Note: the PDK is modified. The flow below ran on IHP SG13G2 with a modified .lib file, in which the cells' delays, pin capacitances and power were randomly rescaled. The results are therefore not those of the original IHP SG13G2. The other PDK files (.lef, .gds, wire RC) are unchanged.

===== config.mk =====
export PLATFORM = ihp-sg13g2
export DESIGN_NAME = lot_access_ctrl
export DESIGN_NICKNAME = d
export VERILOG_FILES = /design/src/rtl/lot_access_ctrl.sv
export SDC_FILE = /design/constraint.sdc
export NUM_CORES = 1
export LEC_CHECK = 0
export BUFFER_PORTS_ARGS = -buffer_cell sg13g2_buf_1
export CAP_MARGIN = 20
export CELL_PAD_IN_SITES_DETAIL_PLACEMENT = 1
export CELL_PAD_IN_SITES_GLOBAL_PLACEMENT = 1
export CORE_ASPECT_RATIO = 0.6
export CORE_MARGIN = 22
export CORE_UTILIZATION = 44
export CTS_CLUSTER_DIAMETER = 100
export DETAILED_ROUTE_END_ITERATION = 12
export LIB_FILES = /design/modified/sg13g2_stdcell_typ_1p20V_25C.lib
export PLACE_DENSITY = 0.79
export REMOVE_ABC_BUFFERS = 1
export SETUP_SLACK_MARGIN = 0.1
export SLEW_MARGIN = 20
export SYNTH_ARGS = -nofsm -noshare
export SYNTH_HDL_FRONTEND = slang
export SYNTH_SLANG_ARGS = --single-unit

===== constraint.sdc =====
create_clock -name clk_i -period 1.07 [get_ports clk_i]
set_input_delay 0.214 -clock clk_i [delete_from_list [all_inputs] [get_ports clk_i]]
set_output_delay 0.214 -clock clk_i [all_outputs]
set_load 0.005 [all_outputs]

===== src/rtl/lot_access_ctrl.sv =====
// Purpose: arbitrate two entry and two exit lanes onto one enter/exit pulse pair, enforce lot capacity, run a timed gate per entry lane.
// Latency: a request pulse in cycle n becomes pending in n+1 and is served with enter/exit/reject and the lot update visible in n+2.
// Backpressure: none upstream; pending flags hold requests until served, a pulse on an already-pending lane is dropped and sets err.
module lot_access_ctrl #(
   parameter logic [7:0]  CAPACITY    = 8'd200,
   parameter int unsigned GATE_CYCLES = 50_000_000,
   parameter int unsigned GATE_W      = 26
) (
   input  logic       clk_i,
   input  logic       reset_i,
   input  logic [1:0] ent_req_i,
   input  logic [1:0] ext_req_i,
   output logic       enter_o,
   output logic       exit_o,
   output logic [7:0] lot_o,
   output logic       full_o,
   output logic       empty_o,
   output logic [1:0] gate_open_o,
   output logic [1:0] reject_o,
   output logic       err_o
);

   // Timer counts GATE_CYCLES-1 down to 0, so the gate is open for GATE_CYCLES cycles.
   localparam logic [GATE_W-1:0] TIMER_LOAD = GATE_W'(GATE_CYCLES - 1);

   typedef enum logic {
      GATE_CLOSED = 1'b0,
      GATE_OPEN   = 1'b1
   } gate_state_e;

   // Registered state and next-state
   logic [1:0]        ent_pend_q, ent_pend_d;
   logic [1:0]        ext_pend_q, ext_pend_d;
   logic [7:0]        lot_q, lot_d;
   logic              rr_q, rr_d;
   logic              err_q, err_d;
   logic              enter_q, enter_d;
   logic              exit_q, exit_d;
   logic [1:0]        reject_q, reject_d;
   gate_state_e       gate_q [2];
   gate_state_e       gate_d [2];
   logic [GATE_W-1:0] timer_q [2];
   logic [GATE_W-1:0] timer_d [2];

   // Arbitration results for the current cycle
   logic [1:0] gate_open_w;
   logic [1:0] ent_elig;
   logic [1:0] ent_srv;
   logic [1:0] ext_srv;
   logic [1:0] grant;

   // Decode gate state into the per-lane open level used by both arbiter and output.
   always_comb begin
      gate_open_w = '0;
      for (int i = 0; i < 2; i++) begin
         gate_open_w[i] = (gate_q[i] == GATE_OPEN);
      end
   end

   // Pick at most one pending request: exits (lane 0 first), then round-robin among entries whose gate is closed.
   always_comb begin
      ext_srv  = '0;
      ent_srv  = '0;
      ent_elig = ent_pend_q & ~gate_open_w;
      if (ext_pend_q[0]) begin
         ext_srv[0] = 1'b1;
      end else if (ext_pend_q[1]) begin
         ext_srv[1] = 1'b1;
      end else if (ent_elig != 2'b00) begin
         if (ent_elig[rr_q]) begin
            ent_srv[rr_q] = 1'b1;
         end else begin
            ent_srv[~rr_q] = 1'b1;
         end
      end
   end

   // Next-state: service the chosen request, update occupancy, gates, pending flags and error.
   always_comb begin
      ent_pend_d = ent_pend_q;
      ext_pend_d = ext_pend_q;
      lot_d      = lot_q;
      rr_d       = rr_q;
      err_d      = err_q;
      enter_d    = 1'b0;
      exit_d     = 1'b0;
      reject_d   = '0;
      grant      = '0;
      gate_d     = gate_q;
      timer_d    = timer_q;

      // Exit service: an exit with nothing in the lot is consumed and flagged.
      if (ext_srv != 2'b00) begin
         if (lot_q != 8'd0) begin
            exit_d = 1'b1;
            lot_d  = lot_q - 8'd1;
         end else begin
            err_d = 1'b1;
         end
      end

      // Entry service: admit and open the gate, or refuse when full. Pointer moves past the served lane.
      if (ent_srv != 2'b00) begin
         rr_d = ent_srv[0];
         if (lot_q < CAPACITY) begin
            enter_d = 1'b1;
            lot_d   = lot_q + 8'd1;
            grant   = ent_srv;
         end else begin
            reject_d = ent_srv;
         end
      end

      // Per-lane gate FSM: open on grant, count down, close the cycle after the timer reads zero.
      for (int i = 0; i < 2; i++) begin
         case (gate_q[i])
            GATE_CLOSED: begin
               if (grant[i]) begin
                  gate_d[i]  = GATE_OPEN;
                  timer_d[i] = TIMER_LOAD;
               end
            end
            GATE_OPEN: begin
               if (timer_q[i] == '0) begin
                  gate_d[i] = GATE_CLOSED;
               end else begin
                  timer_d[i] = timer_q[i] - GATE_W'(1);
               end
            end
            default: begin
               gate_d[i] = GATE_CLOSED;
            end
         endcase
      end

      // Capture new pulses; a pulse onto a flag that stays pending is an overrun.
      ent_pend_d = (ent_pend_q & ~ent_srv) | ent_req_i;
      ext_pend_d = (ext_pend_q & ~ext_srv) | ext_req_i;
      if ((ent_req_i & ent_pend_q & ~ent_srv) != 2'b00) begin
         err_d = 1'b1;
      end
      if ((ext_req_i & ext_pend_q & ~ext_srv) != 2'b00) begin
         err_d = 1'b1;
      end
   end

   // State register with synchronous reset that overrides everything, including open gates.
   always_ff @(posedge clk_i) begin
      if (reset_i) begin
         ent_pend_q <= '0;
         ext_pend_q <= '0;
         lot_q      <= '0;
         rr_q       <= 1'b0;
         err_q      <= 1'b0;
         enter_q    <= 1'b0;
         exit_q     <= 1'b0;
         reject_q   <= '0;
         for (int i = 0; i < 2; i++) begin
            gate_q[i]  <= GATE_CLOSED;
            timer_q[i] <= '0;
         end
      end else begin
         ent_pend_q <= ent_pend_d;
         ext_pend_q <= ext_pend_d;
         lot_q      <= lot_d;
         rr_q       <= rr_d;
         err_q      <= err_d;
         enter_q    <= enter_d;
         exit_q     <= exit_d;
         reject_q   <= reject_d;
         for (int i = 0; i < 2; i++) begin
            gate_q[i]  <= gate_d[i];
            timer_q[i] <= timer_d[i];
         end
      end
   end

   assign enter_o     = enter_q;
   assign exit_o      = exit_q;
   assign reject_o    = reject_q;
   assign lot_o       = lot_q;
   assign err_o       = err_q;
   assign gate_open_o = gate_open_w;
   assign full_o      = (lot_q == CAPACITY);
   assign empty_o     = (lot_q == 8'd0);

endmodule


===== ihp-sg13g2_excerpts/config.mk =====
# Some lines of ihp-sg13g2/config.mk
# A value set with ?= is a default, which the design's own settings replace.
export DONT_USE_CELLS += \
sg13g2_lgcp_1 \
sg13g2_sighold \
sg13g2_slgcp_1 \
sg13g2_dfrbp_2
export MIN_ROUTING_LAYER    ?= Metal2
export MAX_ROUTING_LAYER    ?= Metal5

===== ihp-sg13g2_excerpts/tech.lef =====
# Some lines of ihp-sg13g2/lef/sg13g2_tech.lef
LAYER Metal2
  TYPE ROUTING ;
  DIRECTION VERTICAL ;
  PITCH 0.48 ;
  WIDTH 0.20 ;
END Metal2
LAYER Metal3
  TYPE ROUTING ;
  DIRECTION HORIZONTAL ;
  PITCH 0.42 ;
  WIDTH 0.20 ;
END Metal3
LAYER Metal4
  TYPE ROUTING ;
  DIRECTION VERTICAL ;
  PITCH 0.48 ;
  WIDTH 0.20 ;
END Metal4
LAYER Metal5
  TYPE ROUTING ;
  DIRECTION HORIZONTAL ;
  PITCH 0.42 ;
  WIDTH 0.20 ;
END Metal5
# Some lines of ihp-sg13g2/lef/sg13g2_stdcell.lef
SITE CoreSite
  CLASS CORE ;
  SIZE 0.48 BY 3.78 ;
END CoreSite

===== ihp-sg13g2_excerpts/setRC.tcl =====
# Some lines of ihp-sg13g2/setRC.tcl
# Resistance in kohm and capacitance in pF, per um of wire. Final timing uses extracted values instead.
set_layer_rc -layer Metal2 -resistance 2.53519E-03 -capacitance 1.69121E-04
set_layer_rc -layer Metal3 -resistance 1.54329E-03 -capacitance 1.82832E-04
set_layer_rc -layer Metal4 -resistance 6.31424E-04 -capacitance 1.66454E-04
set_layer_rc -layer Metal5 -resistance 6.84051E-04 -capacitance 8.57431E-05
set_wire_rc -signal -resistance 2.07259E-03 -capacitance 1.73072E-04
set_wire_rc -clock -resistance 2.48603E-03 -capacitance 1.44812E-04

===== ihp-sg13g2_excerpts/modified/cells.lib =====
/* modified .lib: these are not the original PDK's values */
/* Excerpt of the modified library that the flow read. It holds, for a selection of cell families,
   the type with the most instances after synthesis of the first run. It also covers part of the
   worst setup path after synthesis of the first run. Delay tables are given for some arcs of that
   path, cut to the rows and columns near its slews and loads. Further tables are examples, with
   their first few index points only. Other cells, attributes and tables are omitted. */
/* /design/modified/sg13g2_stdcell_typ_1p20V_25C.lib (modified) */
library (sg13g2_stdcell_typ_1p20V_25C) {
  delay_model : table_lookup;
  capacitive_load_unit (1,pf);
  leakage_power_unit : "1pW";
  time_unit : "1ns";
  voltage_unit : "1V";
  nom_voltage : 1.2;
  power_lut_template (POWER_7x7ds1) {
    variable_1 : input_transition_time;
    variable_2 : total_output_net_capacitance;
  }
  lu_table_template (TIMING_DELAY_7x7ds1) {
    variable_1 : input_net_transition;
    variable_2 : total_output_net_capacitance;
  }
  power_lut_template (passive_POWER_7x1ds1) {
    variable_1 : input_transition_time;
  }
  cell (sg13g2_a21oi_1) {
    area : 9.072;
    cell_leakage_power : 69.831;
    pin (Y) {
      direction : "output";
      function : "!((A1*A2)+B1)";
      timing () {
        related_pin : "A1";
        timing_sense : negative_unate;
        timing_type : combinational;
        cell_rise (TIMING_DELAY_7x7ds1) {
          index_1 ("0.0186, 0.0966, 0.174");
          index_2 ("0.001, 0.0234, 0.039");
          values ( \
            "0.0309607, 0.117944, 0.177366", \
            "0.0479475, 0.139367, 0.199069", \
            "0.0572462, 0.157378, 0.21784" \
          );
        }
      }
      internal_power () {
        related_pin : "B1";
        rise_power (POWER_7x7ds1) {
          index_1 ("0.0186, 0.0966, 0.174");
          index_2 ("0.001, 0.0234");
          values ( \
            "0.0035056, 0.00420504", \
            "0.00341268, 0.00381602", \
            "0.00365341, 0.00369635" \
          );
        }
      }
    }
    pin (A1) {
      direction : "input";
      capacitance : 0.00277281;
    }
    pin (A2) {
      direction : "input";
      capacitance : 0.00280553;
    }
    pin (B1) {
      direction : "input";
      capacitance : 0.00264803;
    }
  }
  cell (sg13g2_and2_1) {
    area : 9.072;
    cell_leakage_power : 71.5572;
    pin (X) {
      direction : "output";
      function : "(A*B)";
      timing () {
        related_pin : "A";
        timing_sense : positive_unate;
        timing_type : combinational;
        cell_rise (TIMING_DELAY_7x7ds1) {
          index_1 ("0.0186, 0.0966");
          index_2 ("0.001, 0.0234, 0.039");
          values ( \
            "0.0430934, 0.0878033, 0.11621", \
            "0.0640167, 0.109359, 0.137717" \
          );
        }
      }
    }
    pin (A) {
      direction : "input";
      capacitance : 0.00292394;
    }
    pin (B) {
      direction : "input";
      capacitance : 0.00291654;
    }
  }
  cell (sg13g2_buf_1) {
    area : 7.2576;
    cell_leakage_power : 92.6663;
    pin (X) {
      direction : "output";
      function : "A";
      timing () {
        related_pin : "A";
        timing_sense : positive_unate;
        timing_type : combinational;
        cell_fall (TIMING_DELAY_7x7ds1) {
          index_1 ("0.0186, 0.0966, 0.174");
          index_2 ("0.0234, 0.039");
          values ( \
            "0.0787604, 0.104225", \
            "0.103759, 0.129272", \
            "0.119329, 0.144921" \
          );
        }
      }
    }
    pin (A) {
      direction : "input";
      capacitance : 0.0024671;
    }
  }
  cell (sg13g2_dfrbpq_1) {
    area : 48.9888;
    cell_leakage_power : 296.099;
    pin (Q) {
      direction : "output";
      function : "IQ";
      timing () {
        related_pin : "CLK";
        timing_sense : non_unate;
        timing_type : rising_edge;
        cell_fall (TIMING_DELAY_7x7ds1) {
          index_1 ("0.0186, 0.0966, 0.174");
          index_2 ("0.001, 0.0234, 0.039");
          values ( \
            "0.092571, 0.125471, 0.146239", \
            "0.115136, 0.148112, 0.168962", \
            "0.130306, 0.163264, 0.184091" \
          );
        }
      }
    }
    pin (CLK) {
      direction : "input";
      capacitance : 0.00310204;
      internal_power () {
        rise_power (passive_POWER_7x1ds1) {
          index_1 ("0.0186, 0.0966");
          values ( \
            "0.0125934, 0.012153" \
          );
        }
      }
    }
    pin (D) {
      direction : "input";
      capacitance : 0.00158997;
    }
    pin (RESET_B) {
      direction : "input";
      capacitance : 0.00569706;
    }
    ff (IQ,IQN) {
      clear : "RESET_B'";
      clocked_on : "CLK";
      next_state : "D";
    }
  }
  cell (sg13g2_inv_1) {
    area : 5.4432;
    cell_leakage_power : 41.5821;
    pin (Y) {
      direction : "output";
      function : "!(A)";
      timing () {
        related_pin : "A";
        timing_sense : negative_unate;
        timing_type : combinational;
        cell_rise (TIMING_DELAY_7x7ds1) {
          index_1 ("0.0186, 0.0966, 0.174");
          index_2 ("0.001, 0.0234, 0.039");
          values ( \
            "0.0143953, 0.0594278, 0.0896959", \
            "0.0278834, 0.0891653, 0.120639", \
            "0.0346215, 0.112721, 0.147866" \
          );
        }
      }
    }
    pin (A) {
      direction : "input";
      capacitance : 0.00378503;
    }
  }
  cell (sg13g2_mux2_1) {
    area : 18.144;
    cell_leakage_power : 236.485;
    pin (X) {
      direction : "output";
      function : "(!S*A0)+(S*A1)";
      timing () {
        related_pin : "A0";
        timing_sense : positive_unate;
        timing_type : combinational;
        cell_rise (TIMING_DELAY_7x7ds1) {
          index_1 ("0.0186, 0.0966");
          index_2 ("0.001, 0.0234");
          values ( \
            "0.0598771, 0.1134", \
            "0.0867929, 0.140568" \
          );
        }
      }
    }
    pin (A0) {
      direction : "input";
      capacitance : 0.00358691;
    }
    pin (A1) {
      direction : "input";
      capacitance : 0.00372115;
    }
    pin (S) {
      direction : "input";
      capacitance : 0.0065149;
    }
  }
  cell (sg13g2_nand2_1) {
    area : 7.2576;
    cell_leakage_power : 40.6228;
    pin (Y) {
      direction : "output";
      function : "!(A*B)";
    }
    pin (A) {
      direction : "input";
      capacitance : 0.00271277;
    }
    pin (B) {
      direction : "input";
      capacitance : 0.00279943;
    }
  }
  cell (sg13g2_nand3b_1) {
    area : 12.7008;
    pin (Y) {
      direction : "output";
      function : "!(!A_N*B*C)";
      timing () {
        related_pin : "B";
        timing_sense : negative_unate;
        timing_type : combinational;
        cell_fall (TIMING_DELAY_7x7ds1) {
          index_1 ("0.0966, 0.174");
          index_2 ("0.001, 0.0234");
          values ( \
            "0.0794073, 0.22142", \
            "0.0960556, 0.251899" \
          );
        }
      }
    }
    pin (A_N) {
      direction : "input";
      capacitance : 0.00208921;
    }
    pin (B) {
      direction : "input";
      capacitance : 0.0027947;
    }
    pin (C) {
      direction : "input";
      capacitance : 0.00281045;
    }
  }
  cell (sg13g2_nor2_1) {
    area : 7.2576;
    cell_leakage_power : 76.2896;
    pin (Y) {
      direction : "output";
      function : "!(A+B)";
    }
    pin (A) {
      direction : "input";
      capacitance : 0.00428736;
    }
    pin (B) {
      direction : "input";
      capacitance : 0.00411587;
    }
  }
  cell (sg13g2_nor4_2) {
    area : 21.7728;
    pin (Y) {
      direction : "output";
      function : "!(A+B+C+D)";
      timing () {
        related_pin : "A";
        timing_sense : negative_unate;
        timing_type : combinational;
        cell_rise (TIMING_DELAY_7x7ds1) {
          index_1 ("0.0186, 0.0966");
          index_2 ("0.001, 0.0468");
          values ( \
            "0.10342, 0.359086", \
            "0.127094, 0.383272" \
          );
        }
      }
    }
    pin (A) {
      direction : "input";
      capacitance : 0.00812002;
    }
    pin (B) {
      direction : "input";
      capacitance : 0.0080612;
    }
    pin (C) {
      direction : "input";
      capacitance : 0.0079976;
    }
    pin (D) {
      direction : "input";
      capacitance : 0.0078029;
    }
  }
  cell (sg13g2_o21ai_1) {
    area : 9.072;
    cell_leakage_power : 130.439;
    pin (Y) {
      direction : "output";
      function : "!((A1+A2)*B1)";
      timing () {
        related_pin : "A1";
        timing_sense : negative_unate;
        timing_type : combinational;
        cell_rise (TIMING_DELAY_7x7ds1) {
          index_1 ("0.0186, 0.0966, 0.174");
          index_2 ("0.001, 0.0234");
          values ( \
            "0.0367628, 0.122995", \
            "0.0524416, 0.140818", \
            "0.0626362, 0.156071" \
          );
        }
      }
      internal_power () {
        related_pin : "B1";
        rise_power (POWER_7x7ds1) {
          index_1 ("0.0186, 0.0966");
          index_2 ("0.001, 0.0234");
          values ( \
            "0.00243386, 0.00317192", \
            "0.00221345, 0.00283272" \
          );
        }
      }
    }
    pin (A1) {
      direction : "input";
      capacitance : 0.00387728;
    }
    pin (A2) {
      direction : "input";
      capacitance : 0.00384169;
    }
    pin (B1) {
      direction : "input";
      capacitance : 0.00369107;
    }
  }
  cell (sg13g2_or2_1) {
    area : 9.072;
    pin (X) {
      direction : "output";
      function : "(A+B)";
      timing () {
        related_pin : "B";
        timing_sense : positive_unate;
        timing_type : combinational;
        cell_fall (TIMING_DELAY_7x7ds1) {
          index_1 ("0.0186, 0.0966");
          index_2 ("0.001, 0.0234, 0.039");
          values ( \
            "0.0653724, 0.114604, 0.141855", \
            "0.0896625, 0.139552, 0.16705" \
          );
        }
      }
    }
    pin (A) {
      direction : "input";
      capacitance : 0.0025675;
    }
    pin (B) {
      direction : "input";
      capacitance : 0.002389;
    }
  }
  cell (sg13g2_or3_1) {
    area : 12.7008;
    cell_leakage_power : 65.8384;
    pin (X) {
      direction : "output";
      function : "(A+B+C)";
    }
    pin (A) {
      direction : "input";
      capacitance : 0.002698;
    }
    pin (B) {
      direction : "input";
      capacitance : 0.00262874;
    }
    pin (C) {
      direction : "input";
      capacitance : 0.0024992;
    }
  }
  cell (sg13g2_tiehi) {
    area : 7.2576;
    cell_leakage_power : 60.9694;
    pin (L_HI) {
      direction : "output";
      function : "1";
    }
  }
  cell (sg13g2_xnor2_1) {
    area : 14.5152;
    cell_leakage_power : 103.227;
    pin (Y) {
      direction : "output";
      function : "!(A^B)";
      timing () {
        related_pin : "A";
        timing_sense : non_unate;
        timing_type : combinational;
        cell_rise (TIMING_DELAY_7x7ds1) {
          index_1 ("0.0186, 0.0966, 0.174");
          index_2 ("0.001, 0.0234");
          values ( \
            "0.0527642, 0.180823", \
            "0.0794797, 0.212026", \
            "0.0960758, 0.238976" \
          );
        }
      }
    }
    pin (A) {
      direction : "input";
      capacitance : 0.00517205;
    }
    pin (B) {
      direction : "input";
      capacitance : 0.00468125;
    }
  }
}

# results with the modified .lib
* After elaboration in Yosys (flattened, before gate mapping)
Index checks and enable logic that the tools add are counted.
Operators by class: add/sub/neg operators 4, multiply operators 0, divide/modulo/power cells 0, magnitude comparators 5, equality and inequality tests 6, shift operators 0, mux-type cells 37, bitwise logic cells 17, reduce and logical (&&, ||, !) cells 18
Operators by type and width (count):
- 26-bit two-way mux | 4
- 26-bit one-hot mux with 2 select lines | 2
- 26-bit zero test | 2
- 26-bit by 1-bit subtractor with 26-bit output, second input constant | 2
- 8-bit two-way mux | 4
- 1-bit two-way mux | 17
- 2-bit AND | 7
- 2-bit two-way mux | 6
- 2-bit nonzero test | 5
- 8-bit by 1-bit adder with 8-bit output, second input constant | 1
- 8-bit == test, second input constant | 1
- 8-bit zero test | 1
- 8-bit < comparator, second input constant | 1
- 2-bit != test, second input constant | 4
- 8-bit nonzero test | 1
- 8-bit by 1-bit subtractor with 8-bit output, second input constant | 1
- 2-bit inverter | 3
- 2-bit AND reduction | 3
- 1-bit inverter | 5
- 1-bit by 2-bit < comparator with 1-bit output, second input constant | 2
- 2-bit bitwise OR | 2
- 1-bit one-hot mux with 2 select lines | 2
- 2-bit OR reduction | 2
- 3-bit by 1-bit != test with 1-bit output, second input constant | 1
- other kinds (5) | 8
Word-level totals: flip-flop bits (word level) 72, bits in latches 0, RAM bits 0, bits in read-only memories 0, input bits 6, logic and storage cells 99, memories 0

* Longest topological paths before layout
Gate-level depths: netlist of the first run.
depth in word-level cells 14, gate-level depth with buffers 11

* Worst setup path after synthesis of the first run
Ideal clock, no wire load.
path kind register to register, start reg timer_q[0] (netlist name), end reg timer_q[25] (netlist name), library setup time 0.070 ns, arrival 0.970 ns, setup slack 0.029 ns, stages on the path, launching flop included 8, path buffers 1, clock period less this slack 1.041 ns, path through dfrbpq_1 nor4_2 nand3b_1 buf_1 nor4_2 nand3_1 or2_1 nor2b_1
On the way: word-level cells in the longest chain between the ends 3
RTL lines:
- start, declared | line 42 | logic [GATE_W-1:0] timer_q [2];
- start signal, assigned by index | line 173 | timer_q[i] <= timer_d[i];
- 26-bit by 1-bit subtractor with 26-bit output or 26-bit zero test (tied branches) | line 127, 124
- 26-bit two-way mux or 2-bit != test (tied branches)
- 26-bit one-hot mux with 2 select lines or 2-bit AND reduction (tied branches)
Parallel ways exist; a longest one is shown, timed or not. The select of a mux whose other input is x is not followed. A chain may end at the register's enable or synchronous reset.

* Worst setup path in the final report of the first run
start reg timer_q[3] (netlist name), end reg timer_q[25] (netlist name)
The elaborated chain is that of the path after synthesis.

* Cells and area after synthesis of the first run, for the excerpt's cell types
Instances and area:
- dfrbpq_1 | count 72, total area 3527.2 µm²
- a21oi_1 | count 52, total area 471.7 µm²
- nor2_1 | count 47, total area 341.1 µm²
- o21ai_1 | count 39, total area 353.8 µm²
- buf_1 | count 30, total area 217.7 µm²
- nand2_1 | count 30, total area 217.7 µm²
- inv_1 | count 27, total area 147.0 µm²
- or3_1 | count 13, total area 165.1 µm²
- and2_1 | count 13, total area 117.9 µm²
- or2_1 | count 12, total area 108.9 µm²
- nand3b_1 | count 11, total area 139.7 µm²
- nor4_2 | count 7, total area 152.4 µm²
- mux2_1 | count 3, total area 54.4 µm²
- xnor2_1 | count 1, total area 14.5 µm²
- tiehi | count 1, total area 7.3 µm²
- other types (18) | count 154, total area 1645.6 µm²
- total | count 512, total area 7682.1 µm²

* Worst setup path after synthesis of the first run, arc by arc
Ideal clock, no wire load.
Launch: path kind register to register, clock arrival at the launching flip-flop 0.0000 ns
Arcs:
- dfrbpq_1 | timing arc CLK->Q, edge in and out rise->fall, input slew 0.0000 ns, fanout 4, load 0.0228 pF, arc delay 0.1191 ns
- nor4_2 | timing arc A->Y, edge in and out fall->rise, input slew 0.0461 ns, fanout 4, load 0.0113 pF, arc delay 0.1693 ns
- nand3b_1 | timing arc B->Y, edge in and out rise->fall, input slew 0.1452 ns, fanout 1, load 0.0024 pF, arc delay 0.0995 ns
- buf_1 | timing arc A->X, edge in and out fall->fall, input slew 0.0612 ns, fanout 7, load 0.0246 pF, arc delay 0.0944 ns
- nor4_2 | timing arc B->Y, edge in and out fall->rise, input slew 0.0611 ns, fanout 6, load 0.0174 pF, arc delay 0.2033 ns
- nand3_1 | timing arc C->Y, edge in and out rise->fall, input slew 0.1958 ns, fanout 2, load 0.0050 pF, arc delay 0.1281 ns
- or2_1 | timing arc B->X, edge in and out fall->fall, input slew 0.0832 ns, fanout 2, load 0.0060 pF, arc delay 0.0965 ns
- nor2b_1 | timing arc B_N->Y, edge in and out fall->fall, input slew 0.0286 ns, fanout 1, load 0.0016 pF, arc delay 0.0601 ns
End of the path: arrival 0.9702 ns, data required time 0.9997 ns, setup slack 0.0294 ns

# results with the modified .lib
==> key figures, run 1 <==
Run status
  • Status: finished with violations
  • Failing checks: fanout limit, setup timing

Clock network
  • Clock Latency Late Sink: around 0.22 ns
  • Clk buf depth: 2
  • Max H-tree Level: 4
  • CTS Sinks: ~70
  • Root buf cell: buf_8
  • Hold_buf cts: 0
  • Worst-path clk slew: about 0.020 ns
  • CTS Buf Count: 17
  • CTS tree: built

Setup path
  • Required @ worst endpoint: ~1.2 ns
  • Worst r2r path cells: 8
  • CP startpoint kind: flip-flop
  • Critical path peak fanout: 7
  • Crit path DAT: roughly 1.3 ns
  • Crit Path Class: reg2reg
  • Worst reg-to-reg setup slack: -0.08 ns
  • Crit. End Element: flip-flop

Timing
  • Hold slack final: about 0.12 ns
  • Max-fanout violation count: 1
  • Max-Slew Margin vs Limit: 0.9131
  • Setup Skew: about 0.0076 ns
  • Final WS setup: -0.08155 ns
  • Worst slew pin tran: ~0.22 ns
  • Crit path time final: about 1.2 ns
  • Setup repair after global routing missed its margin: yes
  • Final slew viol count: 0
  • Hold Vio Cnt, Final: 0
  • Final setup fails: 22
  • Fmax: roughly 0.87 GHz
  • Crit share post-route: 1.076

Floorplan
  • Die area: 0.03140 mm2
  • Die height: roughly 150 um
  • Row cnt: 26
  • Die Wd: 214.6 um
  • Initial Util: 0.4587
  • # IOs: 23
  • Core Area: 0.01675 mm2
  • Tap cell count: 0

Placement
  • RD Place Congestion: about 0.49
  • DP HPWL: roughly 13,000 um
  • Port buffer count: 22
  • Setup WS pre-CTS: -0.009702 ns

Layout
  • Nets: about 740
  • Layout cell share with drive strength beyond 1: 0.2615
  • Layout area overhead: 41.95%
  • Commonest non-fill, non-tap cell in the layout: buf_1
  • Most frequent cells in the layout: buf_1, tiehi, dfrbpq_1
  • Ant diodes: 0

Pwr
  • Leak: between 300 and 400 nW
  • Power Density: around 1100 mW/mm2
  • VDD IR max: just under 40 mV
  • Pwr Total: around 0.012 W

Global routing
  • Largest net degree at the start of global routing: 17
  • Number of global-route vias before repair: ~4.8k
  • First-pass GRT wire length: ~32,000 um
  • Initial antenna violation count: 0
  • Total gr overflow: 0
  • All-layer global routing usage: 0.08835

Synthesis
  • Xor-xnor portion of the synthesized cell area: 0.003779
  • Cell area after synthesis: 0.007682 mm2
  • Yosys reg bits: just over 70
  • Cell variety after synth: 33
  • Seq/Total Area, Yosys: 0.4591
  • Compound-Gate Fraction of Synth Area: 0.1578
  • Mux cell area share after synthesis: 0.007086
  • Largest family of logic cells by synthesized area: simple AND/OR/NAND/NOR gates
  • Gate count of the mapped netlist: a little over 500
  • Mean cell area of the mapped netlist: 15.00 um2
  • Synth warn: 1
  • Simple-gate share of the synthesized area: 0.3075

Detailed routing
  • Detailed Routing Iterations Pass 1: 5
  • DR iter-0 viols: between 400 and 500
  • Drt total wl: around 25,000 um
  • DR vias: between 4k and 5k
  • DRC: 0
  • Wire per inst: between 30 and 40 um
  • Post-route ant nets: 0
  • Routed vias/inst: roughly 6.7

Hold path
  • Hold depth: 2
  • Hold crit path type: in2reg

Run
  • Max Cap Viol: 0
## cell families after synthesis
group,Yosys count
AO/OA/AOI/OAI,120
other,1
buffers and inverters,69
AND/OR/NAND/NOR,245
multiplexers,3
flip-flops,72
XOR/XNOR,2
## metal layers
| metal | global-route usage | vias up | wire length [um] |
|---|---|---|---|
| Metal4 | 0.001137 | 13 | 1968 |
| Metal1 | - | 2233 | - |
| Metal5 | 0 | - | 87 |
| Metal3 | 0.1430 | 308 | 10220 |
| Metal2 | 0.2175 | 2438 | 12560 |
## metrics by stage
stage	setup TNS (ns)	instances	util	instance area, um2
floorplan	-5.335	541	-	7855
global placement	0	638	0.5135	8600
detailed placement	-0.009702	638	0.5135	8600
CTS	0	715	0.6129	10260
global route	-2.190	742	0.6511	10900
finish	-0.5431	742	0.6511	10900
## power by group
group | total, W | switching (W) | internal [W]
sequential | 0.00495 | 0.000286 | 0.00467
combinational | 0.00340 | 0.00170 | 0.00170
clock | 0.00408 | 0.00110 | 0.00298
total | 0.0124 | 0.00308 | 0.00935
## layout make-up
type                    instances  area [um2]
clock buffers                  25       821.9
fillers                      1114        5842
inverters                      27       147.0
multi-input cells             370        4150
flip-flops and latches         72        3547
tie cells                      72       522.5
repair buffers                176        1716
## Yosys cell counts (all sizes together)
cell type,count,area [um2]
a21o,17,215.9
a21oi,52,471.7
a221oi,11,159.7
a22oi,1,10.85
and2,13,117.9
and3,4,50.80
and4,2,29.03
buf,42,342.9
dfrbpq,72,3527
inv,27,147.0
mux2,3,54.43
nand2,32,239.5
nand2b,12,108.9
nand3,15,136.1
nand3b,11,139.7
nand4,5,54.43
nor2,48,352.0
nor2b,12,108.9
nor3,42,402.8
nor4,21,304.8
o21ai,39,353.8
or2,12,108.9
or3,13,165.1
or4,3,43.55
tiehi,1,7.258
xnor2,1,14.52
xor2,1,14.52
## critical path, stage by stage (launching register included)
cell and delay (ns):
dfrbpq_2 0.11, nor4_2 0.14, buf_2 0.10, nand3b_1 0.13, buf_4 0.10, nor4_2 0.11
nand3_1 0.19, or2_1 0.13, nor2b_1 0.07
## final timing paths
path / start / endpoint
worst max register to register: timer_q[3] / timer_q[25]
worst max-delay path: timer_q[3] / timer_q[25]
worst min-delay path: ext_req_i[0] / ext_pend_q[0]
worst min register to register: timer_q[28] / timer_q[28]
## what timing repair did
action                                  CTS  global route
setup buffers                            52            27
pin swaps                                44            43
gates cloned                              0             0
endpoints found under the setup margin   57            58
resized for setup                        78            78
## state kept, by name (all words and copies together) (netlist names), 2 cells and up
name         count
gate_open_o      2
ent_pend_q       2
ext_pend_q       2
timer_q         52
lot_o            8
reject_o         2
(Power assumes the default switching activity.)
==> run 2: changes to the inputs <==
- ABC_AREA: default -> 1
- CORE_UTILIZATION: 44 -> 43
- PLACE_DENSITY: 0.79 -> 0.78
# results with the modified .lib
==> run 2 against run 1 <==
The flow still finishes with violations (fanout limit, setup timing). Register-to-register slack improved by 0.03 ns. Setup slack improved by 0.028 ns. Power decreased by 3.1%. Sequential share of layout area increased by 1.4 points. Final area decreased by 4.1%. Cell count increased by 4.3%. Clock skew about the same. Via count decreased by 13%. Highest routed layer unchanged.
==> key figures, run 2 <==
Clock network
  • Root buf cell: buf_8
  • CTS Sinks: 72 (unchanged)
  • Worst-path clk slew: 0.02 ns (about the same)
  • CTS tree: built
  • Clock Latency Late Sink: 0.22 ns (about the same)
  • Max H-tree Level: 4 (unchanged)
  • Clk buf depth: 2 (unchanged)
  • Hold_buf cts: 0 (unchanged)
  • CTS Buf Count: 17 (unchanged)

Detailed routing
  • Detailed Routing Iterations Pass 1: 4 (-1)
  • Drt total wl: 18,900 um (-24%)
  • Post-route ant nets: 0 (unchanged)
  • Routed vias/inst: 5.621 (-16%)
  • DR vias: 4,351 (-13%)
  • DRC: 0 (unchanged)
  • Wire per inst: 24.42 um (-27%)
  • DR iter-0 viols: 230 (-53%)

Timing
  • Crit path time final: 1.124 ns (-0.02769 ns)
  • Setup Skew: 0.007717 ns (+0.0001547 ns)
  • Worst slew pin tran: 0.1778 ns (-0.04017 ns)
  • Final setup fails: 20 (-9.1%)
  • Setup repair after global routing missed its margin: yes
  • Fmax: 0.8898 GHz (+2.5%)
  • Hold Vio Cnt, Final: 0 (unchanged)
  • Final WS setup: -0.05386 ns (+0.02769 ns)
  • Setup TNS: -0.2986 ns (+0.2445 ns)
  • Final slew viol count: 0 (unchanged)
  • Max-Slew Margin vs Limit: 0.9291 (+0.01602)
  • Max-fanout violation count: 1 (unchanged)
  • Crit share post-route: 1.050 (-0.02588)

Pwr
  • Psw: 0.002833 W (-8.1%)
  • Leak: 390.7 nW (+22%)
  • Int Pwr: 0.009219 W (-1.4%)
  • Power Density: 1153 mW/mm2 (+1.1%)
  • Combinational share of power: 0.260 (-0.013)
  • Sequential share of power: 0.407 (+0.008)
  • Pwr Total: 0.01205 W (-3.1%)
  • Clk network pwr share: 0.334 (+0.006)
  • VDD IR max: 27.14 mV (-30%)
  • Switching share of power: 0.2350 (-0.01286)

Floorplan
  • Die height: 146.9 um (+0.39%)
  • Core Area: 0.01749 mm2 (+4.4%)
  • Row cnt: 27 (+3.8%)
  • Die Wd: 215.5 um (+0.44%)
  • # IOs: 23 (unchanged)
  • Die area: 0.03167 mm2 (+0.83%)
  • Initial Util: 0.4341 (-0.02465)
  • Tap cell count: 0 (unchanged)

Setup path
  • Crit path DAT: 1.26 ns (-0.04 ns)
  • Crit. End Element: flip-flop
  • Crit Path Class: reg2reg
  • Required @ worst endpoint: 1.21 ns (about the same)
  • Critical path peak fanout: 3 (-4)
  • CP startpoint kind: flip-flop

Layout
  • Most frequent cells in the layout: buf_1, o21ai_1, inv_1, tiehi, dfrbpq_1
  • Layout cell share with drive strength beyond 1: 0.2261 (-0.03536)
  • Layout area overhead: 37.69%
  • Max reg flops: 52 (unchanged)
  • Biggest register: timer_q
  • Non-filler cells, final: 774 (+4.3%)
  • Commonest non-fill, non-tap cell in the layout: buf_1
  • Ant diodes: 0 (unchanged)
  • Nets: 774 (+4.3%)
  • Fill cells: 1,227 (+10%)

Run status
  • Failing checks: fanout limit, setup timing
  • Status: finished with violations

Run
  • Max Cap Viol: 0 (unchanged)

Synthesis
  • Seq/Total Area, Yosys: 0.4646 (+0.005489)
  • Synth warn: 1 (unchanged)
  • Yosys reg bits: 72 (unchanged)
  • Cell area after synthesis: 0.007591 mm2 (-1.2%)
  • Cell variety after synth: 29 (-12%)
  • Ys flop type: dfrbpq_1
  • Most numerous cell in the Yosys netlist: inv_1
  • Mean cell area of the mapped netlist: 13.88 um2 (-7.5%)
  • Post-synth top area share: 0.4646 (+0.005489)
  • Gate count of the mapped netlist: 547 (+6.8%)
  • Biggest area consumer among synthesized cells: dfrbpq_1
  • Most frequent cells after synthesis: inv_1, a21oi_1, o21ai_1
  • Synth top area cells: dfrbpq_1, a21oi_1, o21ai_1

Placement
  • Setup WS pre-CTS: -0.04776 ns (-0.03805 ns)
  • Port buffer count: 22 (unchanged)
  • Post-Place Cells: 684 (+7.2%)
  • DP HPWL: 12,360 um (-3.9%)
  • RD Place Congestion: 0.4982 (+1.3%)

Global routing
  • Largest net degree at the start of global routing: 17 (unchanged)
  • Number of global-route vias before repair: 4,521 (-5.3%)
  • All-layer global routing usage: 0.07671 (-0.01165)
  • Total gr overflow: 0 (unchanged)
  • First-pass GRT wire length: 28,040 um (-12%)
  • Initial antenna violation count: 0 (unchanged)

Hold path
  • Hold crit path type: in2reg
run 2: cell types whose count changed after synthesis, sizes merged, moves of 12 or more:
cell,before,now
or3,13,0
inv,27,84
a21oi,52,92
nor4,21,2
o21ai,39,74
buf,42,27
nor3,42,6
nor2,48,63
a21o,17,4
nand2,32,54
nor2b,12,0
run 2: area by class of cell:
class / count / area [um2] / share of cell area
flip-flops and latches: 72 / 3551 / 0.3397
tie cells: 72 / 522.5 / 0.04999
clock buffers: 25 / 821.9 / 0.07863
inverters: 84 / 486.3 / 0.04652
repair buffers: 158 / 1466 / 0.1403
multi-input cells: 363 / 3605 / 0.3449
run 2: metal layers:
metal | vias up | global-route usage | wire (um)
Metal5 | - | 0 | 35
Metal4 | 2 | 0.0005655 | 457
Metal3 | 80 | 0.1220 | 7914
Metal2 | 2026 | 0.1919 | 10490
Metal1 | 2243 | - | -
run 2: path summary, 6_finish.rpt:
check                                   from       endpoint  slack [ns]  depth (start not counted)
worst max-delay path             timer_q[26]    timer_q[50]       -0.05                         13
worst min-delay path            ext_req_i[0]  ext_pend_q[0]        0.10                          2
worst max register to register   timer_q[26]    timer_q[50]       -0.05                         13
worst min register to register   timer_q[14]    timer_q[14]        0.19                          2
run 2: cell families (layout without fill, tap and decap cells):
group / Yosys count / in the layout / synth area share
AOI/OAI and AO/OA: 175 / 175 / 0.2223
xor gates and xnor gates: 4 / 4 / 0.007648
buffers and inverters: 111 / 267 / 0.09632
DFF: 72 / 72 / 0.4646
other: 1 / 72 / 0.0009560
and+or+nand+nor: 184 / 184 / 0.2082
run 2: repair_timing:
action	4_1_cts	5_1_grt
resized for setup	49	73
pin swaps	21	26
endpoints found under the setup margin	58	65
setup buffers	44	21
run 2: power groups by stage:
stage                     logic (W)  clock network, W  registers (W)
final                       0.00313           0.00402        0.00490
after global routing        0.00339           0.00419        0.00492
after global placement      0.00207                 0        0.00488
after detailed placement    0.00215                 0        0.00489
after floorplan             0.00143                 0        0.00486
after CTS                   0.00267           0.00407        0.00488
run 2: critical path, stage by stage, from the launching register on:
cell and delay [ns]:
dfrbpq_2 0.11, nor2_2 0.06, and3_2 0.09, and3_2 0.10, and4_1 0.12, and3_2 0.10, nand4_1 0.13, buf_1 0.07
buf_1 0.05, buf_2 0.06, buf_8 0.05, a21oi_2 0.04, o21ai_1 0.04, a21oi_1 0.04
run 2: stage by stage:
stage / cell area [um2] / utilization / hold WS (ns)
after floorplan: 7833 / - / 0.1702
after CTS: 9968 / 0.5700 / 0.09480
after global routing: 10450 / 0.5977 / 0.08952
final: 10450 / 0.5977 / 0.1041
after global placement: 8582 / 0.4907 / 0.1784
after detailed placement: 8582 / 0.4907 / 0.1842
==> run 3: changes to the inputs <==
==> constraint.sdc (replaced) <==
create_clock -name clk_i -period 1.07 [get_ports clk_i]
set_input_delay 0.321 -clock clk_i [delete_from_list [all_inputs] [get_ports clk_i]]
set_output_delay 0.321 -clock clk_i [all_outputs]
set_load 0.005 [all_outputs]
# results with the modified .lib
==> run 3 against run 2 <==
The run still ends with fanout limit, setup timing unresolved. Flip-flop and latch count is the same. Final area grew 2.0%. Combinational power grew 13%. Maximum frequency shrank 10%. Routed wire length is 8.6% higher. Sequential share of layout area decreased by 0.72 points. Count of clock-buffer cells in the layout did not move. Clock power about the same. Largest power group unchanged. Critical path depth grew 8. Via count increased by 7.1%.
==> key figures, run 3 (same netlist as run 2, synthesis figures left out) <==
Run status
  • Status: finished with violations
  • Failing checks: fanout limit, setup timing

Pwr
  • Switching share of power: 0.2416 (+0.006527)
  • Sequential share of power: 0.393 (-0.014)
  • Clk network pwr share: 0.323 (-0.011)
  • VDD IR max: 10.92 mV (-60%)
  • Int Pwr: 0.009453 W (+2.5%)
  • Leak: 369.8 nW (-5.3%)
  • Combinational share of power: 0.284 (+0.024)
  • Power Density: 1169 mW/mm2 (+1.4%)
  • Psw: 0.003011 W (+6.3%)

Timing
  • Final slew viol count: 0 (unchanged)
  • Final setup fails: 42 (+110%)
  • Max-Slew Margin vs Limit: 0.9041 (-0.02499)
  • Final WS setup: -0.1781 ns (-0.1243 ns)
  • Hold slack final: 0.1864 ns (+0.08224 ns)
  • Max-fanout violation count: 1 (unchanged)
  • Setup repair after global routing missed its margin: yes
  • Crit share post-route: 1.166 (+0.1162)
  • Crit path time final: 1.248 ns (+0.1243 ns)
  • Hold Vio Cnt, Final: 0 (unchanged)
  • Setup Skew: 0.01053 ns (+0.002810 ns)
  • Fmax: 0.8012 GHz (-10%)
  • Worst slew pin tran: 0.2405 ns (+0.06267 ns)

Floorplan
  • Initial Util: 0.4341 (unchanged)
  • # IOs: 23 (unchanged)
  • Row cnt: 27 (unchanged)
  • Die area: 0.03167 mm2 (unchanged)
  • Core Area: 0.01749 mm2 (unchanged)
  • Tap cell count: 0 (unchanged)
  • Die Wd: 215.5 um (unchanged)
  • Die height: 146.9 um (unchanged)

Run
  • Max Cap Viol: 0 (unchanged)

Setup path
  • Crit. End Element: flip-flop
  • Crit path DAT: 1.39 ns (+0.13 ns)
  • Required @ worst endpoint: 1.21 ns (about the same)
  • Critical path peak fanout: 2 (-1)
  • Crit Path Class: reg2reg
  • CP startpoint kind: flip-flop

Detailed routing
  • Routed vias/inst: 5.795 (+3.1%)
  • Metal3 Wirelength: 8592 um (+8.6%)
  • DR iter-0 viols: 262 (+14%)
  • DR vias: 4,659 (+7.1%)
  • Drt total wl: 20,520 um (+8.6%)
  • DRC: 0 (unchanged)
  • Wire per inst: 25.52 um (+4.5%)
  • Detailed Routing Iterations Pass 1: 4 (unchanged)
  • Metal2 Routed Length: 11,090 um (+5.7%)
  • Metal4 wire length: 841 um (+84%)
  • Post-route ant nets: 0 (unchanged)

Layout
  • Biggest register: timer_q
  • Max reg flops: 52 (unchanged)
  • Non-filler cells, final: 804 (+3.9%)
  • Nets: 804 (+3.9%)
  • Layout cell share with drive strength beyond 1: 0.2326 (+0.006489)
  • Most frequent cells in the layout: buf_1, o21ai_1, inv_1, tiehi, dfrbpq_1
  • Ant diodes: 0 (unchanged)
  • Layout area overhead: 40.44%
  • Commonest non-fill, non-tap cell in the layout: buf_1

Clock network
  • CTS tree: built
  • Root buf cell: buf_8
  • Worst-path clk slew: 0.02 ns (about the same)
  • Clk buf depth: 2 (unchanged)
  • CTS Sinks: 72 (unchanged)
  • Hold_buf cts: 0 (unchanged)
  • Clock Latency Late Sink: 0.22 ns (about the same)
  • CTS Buf Count: 17 (unchanged)
  • Max H-tree Level: 4 (unchanged)

Global routing
  • Number of global-route vias before repair: 4,642 (+2.7%)
  • All-layer global routing usage: 0.08000 (+0.003294)
  • Initial antenna violation count: 0 (unchanged)
  • First-pass GRT wire length: 29,340 um (+4.7%)
  • Total gr overflow: 0 (unchanged)
  • Largest net degree at the start of global routing: 17 (unchanged)

Placement
  • Port buffer count: 22 (unchanged)
  • RD Place Congestion: 0.4983 (about the same)
  • DP HPWL: 12,120 um (-1.9%)
  • Post-Place Cells: 681 (-0.44%)

Hold path
  • Hold crit path type: reg2reg
==> run 3: changes by cell type in the layout (fill, tap and decap cells not counted), moves of 4 or more <==
cell     before  now
a21oi_2      39   35
a21oi_1      53   57
nor2_1       35   39
buf_2        32   49
nor2_2       28   24
buf_1       120  132
==> run 3: final timing paths <==
kind / start / endpoint / slack, ns / cells after the start
worst max-delay path: timer_q[26] / timer_q[29] / -0.18 / 21
worst max register to register: timer_q[26] / timer_q[29] / -0.18 / 21
worst min register to register: timer_q[45] / timer_q[45] / 0.19 / 2
worst min-delay path: timer_q[45] / timer_q[45] / 0.19 / 2
==> run 3: through the flow <==
stage            util  instance area, um2  setup TNS [ns]  power (W)  setup slack [ns]
6_report       0.6096               10660          -3.792    0.01246           -0.1781
5_1_grt        0.6096               10660          -7.099    0.01292           -0.2573
4_1_cts        0.5842               10220        -0.05734    0.01181          -0.04311
3_5_place_dp   0.4905                8578         -0.1348   0.007052          -0.02411
3_3_place_gp   0.4905                8578               0   0.006944           0.03595
2_1_floorplan       -                7833          -12.77   0.006289           -0.2685
==> run 3: area by class of cell <==
type                    count  area, um2
fillers                  1243       6828
multi-input cells         363       3591
flip-flops and latches     72       3545
repair buffers            188       1691
clock buffers              25      821.9
tie cells                  72      522.5
inverters                  84      489.9
==> run 3: repair_timing <==
action,4_1_cts,5_1_grt
gates resized for setup,70,63
setup buffers,68,30
endpoints found under the setup margin,58,67
hold endpoints to repair,0,0
pin swaps,22,36
==> run 3: power groups by stage <==
stage               combinational [W]  clock [W]  sequential [W]
finish                        0.00354    0.00403         0.00490
global route                  0.00381    0.00420         0.00492
CTS                           0.00288    0.00405         0.00488
detailed placement            0.00216          0         0.00489
global placement              0.00207          0         0.00487
floorplan                     0.00143          0         0.00486
==> run 3: routing by layer <==
layer | global-route usage | vias up | share of wire
Metal1 | - | 2304 | -
Metal2 | 0.1978 | 2215 | 0.54
Metal3 | 0.1295 | 140 | 0.42
Metal4 | 0 | 0 | 0.041
Metal5 | 0 | - | 0
==> run 3: critical path, stage by stage (launching register included) <==
cell	delay, ns
dfrbpq_2	0.11
nor2_2	0.07
buf_2	0.06
buf_2	0.05
buf_2	0.05
buf_2	0.05
buf_1	0.06
buf_1	0.06
buf_2	0.05
buf_1	0.05
buf_2	0.05
buf_2	0.05
buf_2	0.05
buf_1	0.04
buf_1	0.04
buf_2	0.06
buf_8	0.05
inv_4	0.02
nor2_2	0.07
o21ai_1	0.05
o21ai_1	0.06
a21oi_2	0.02
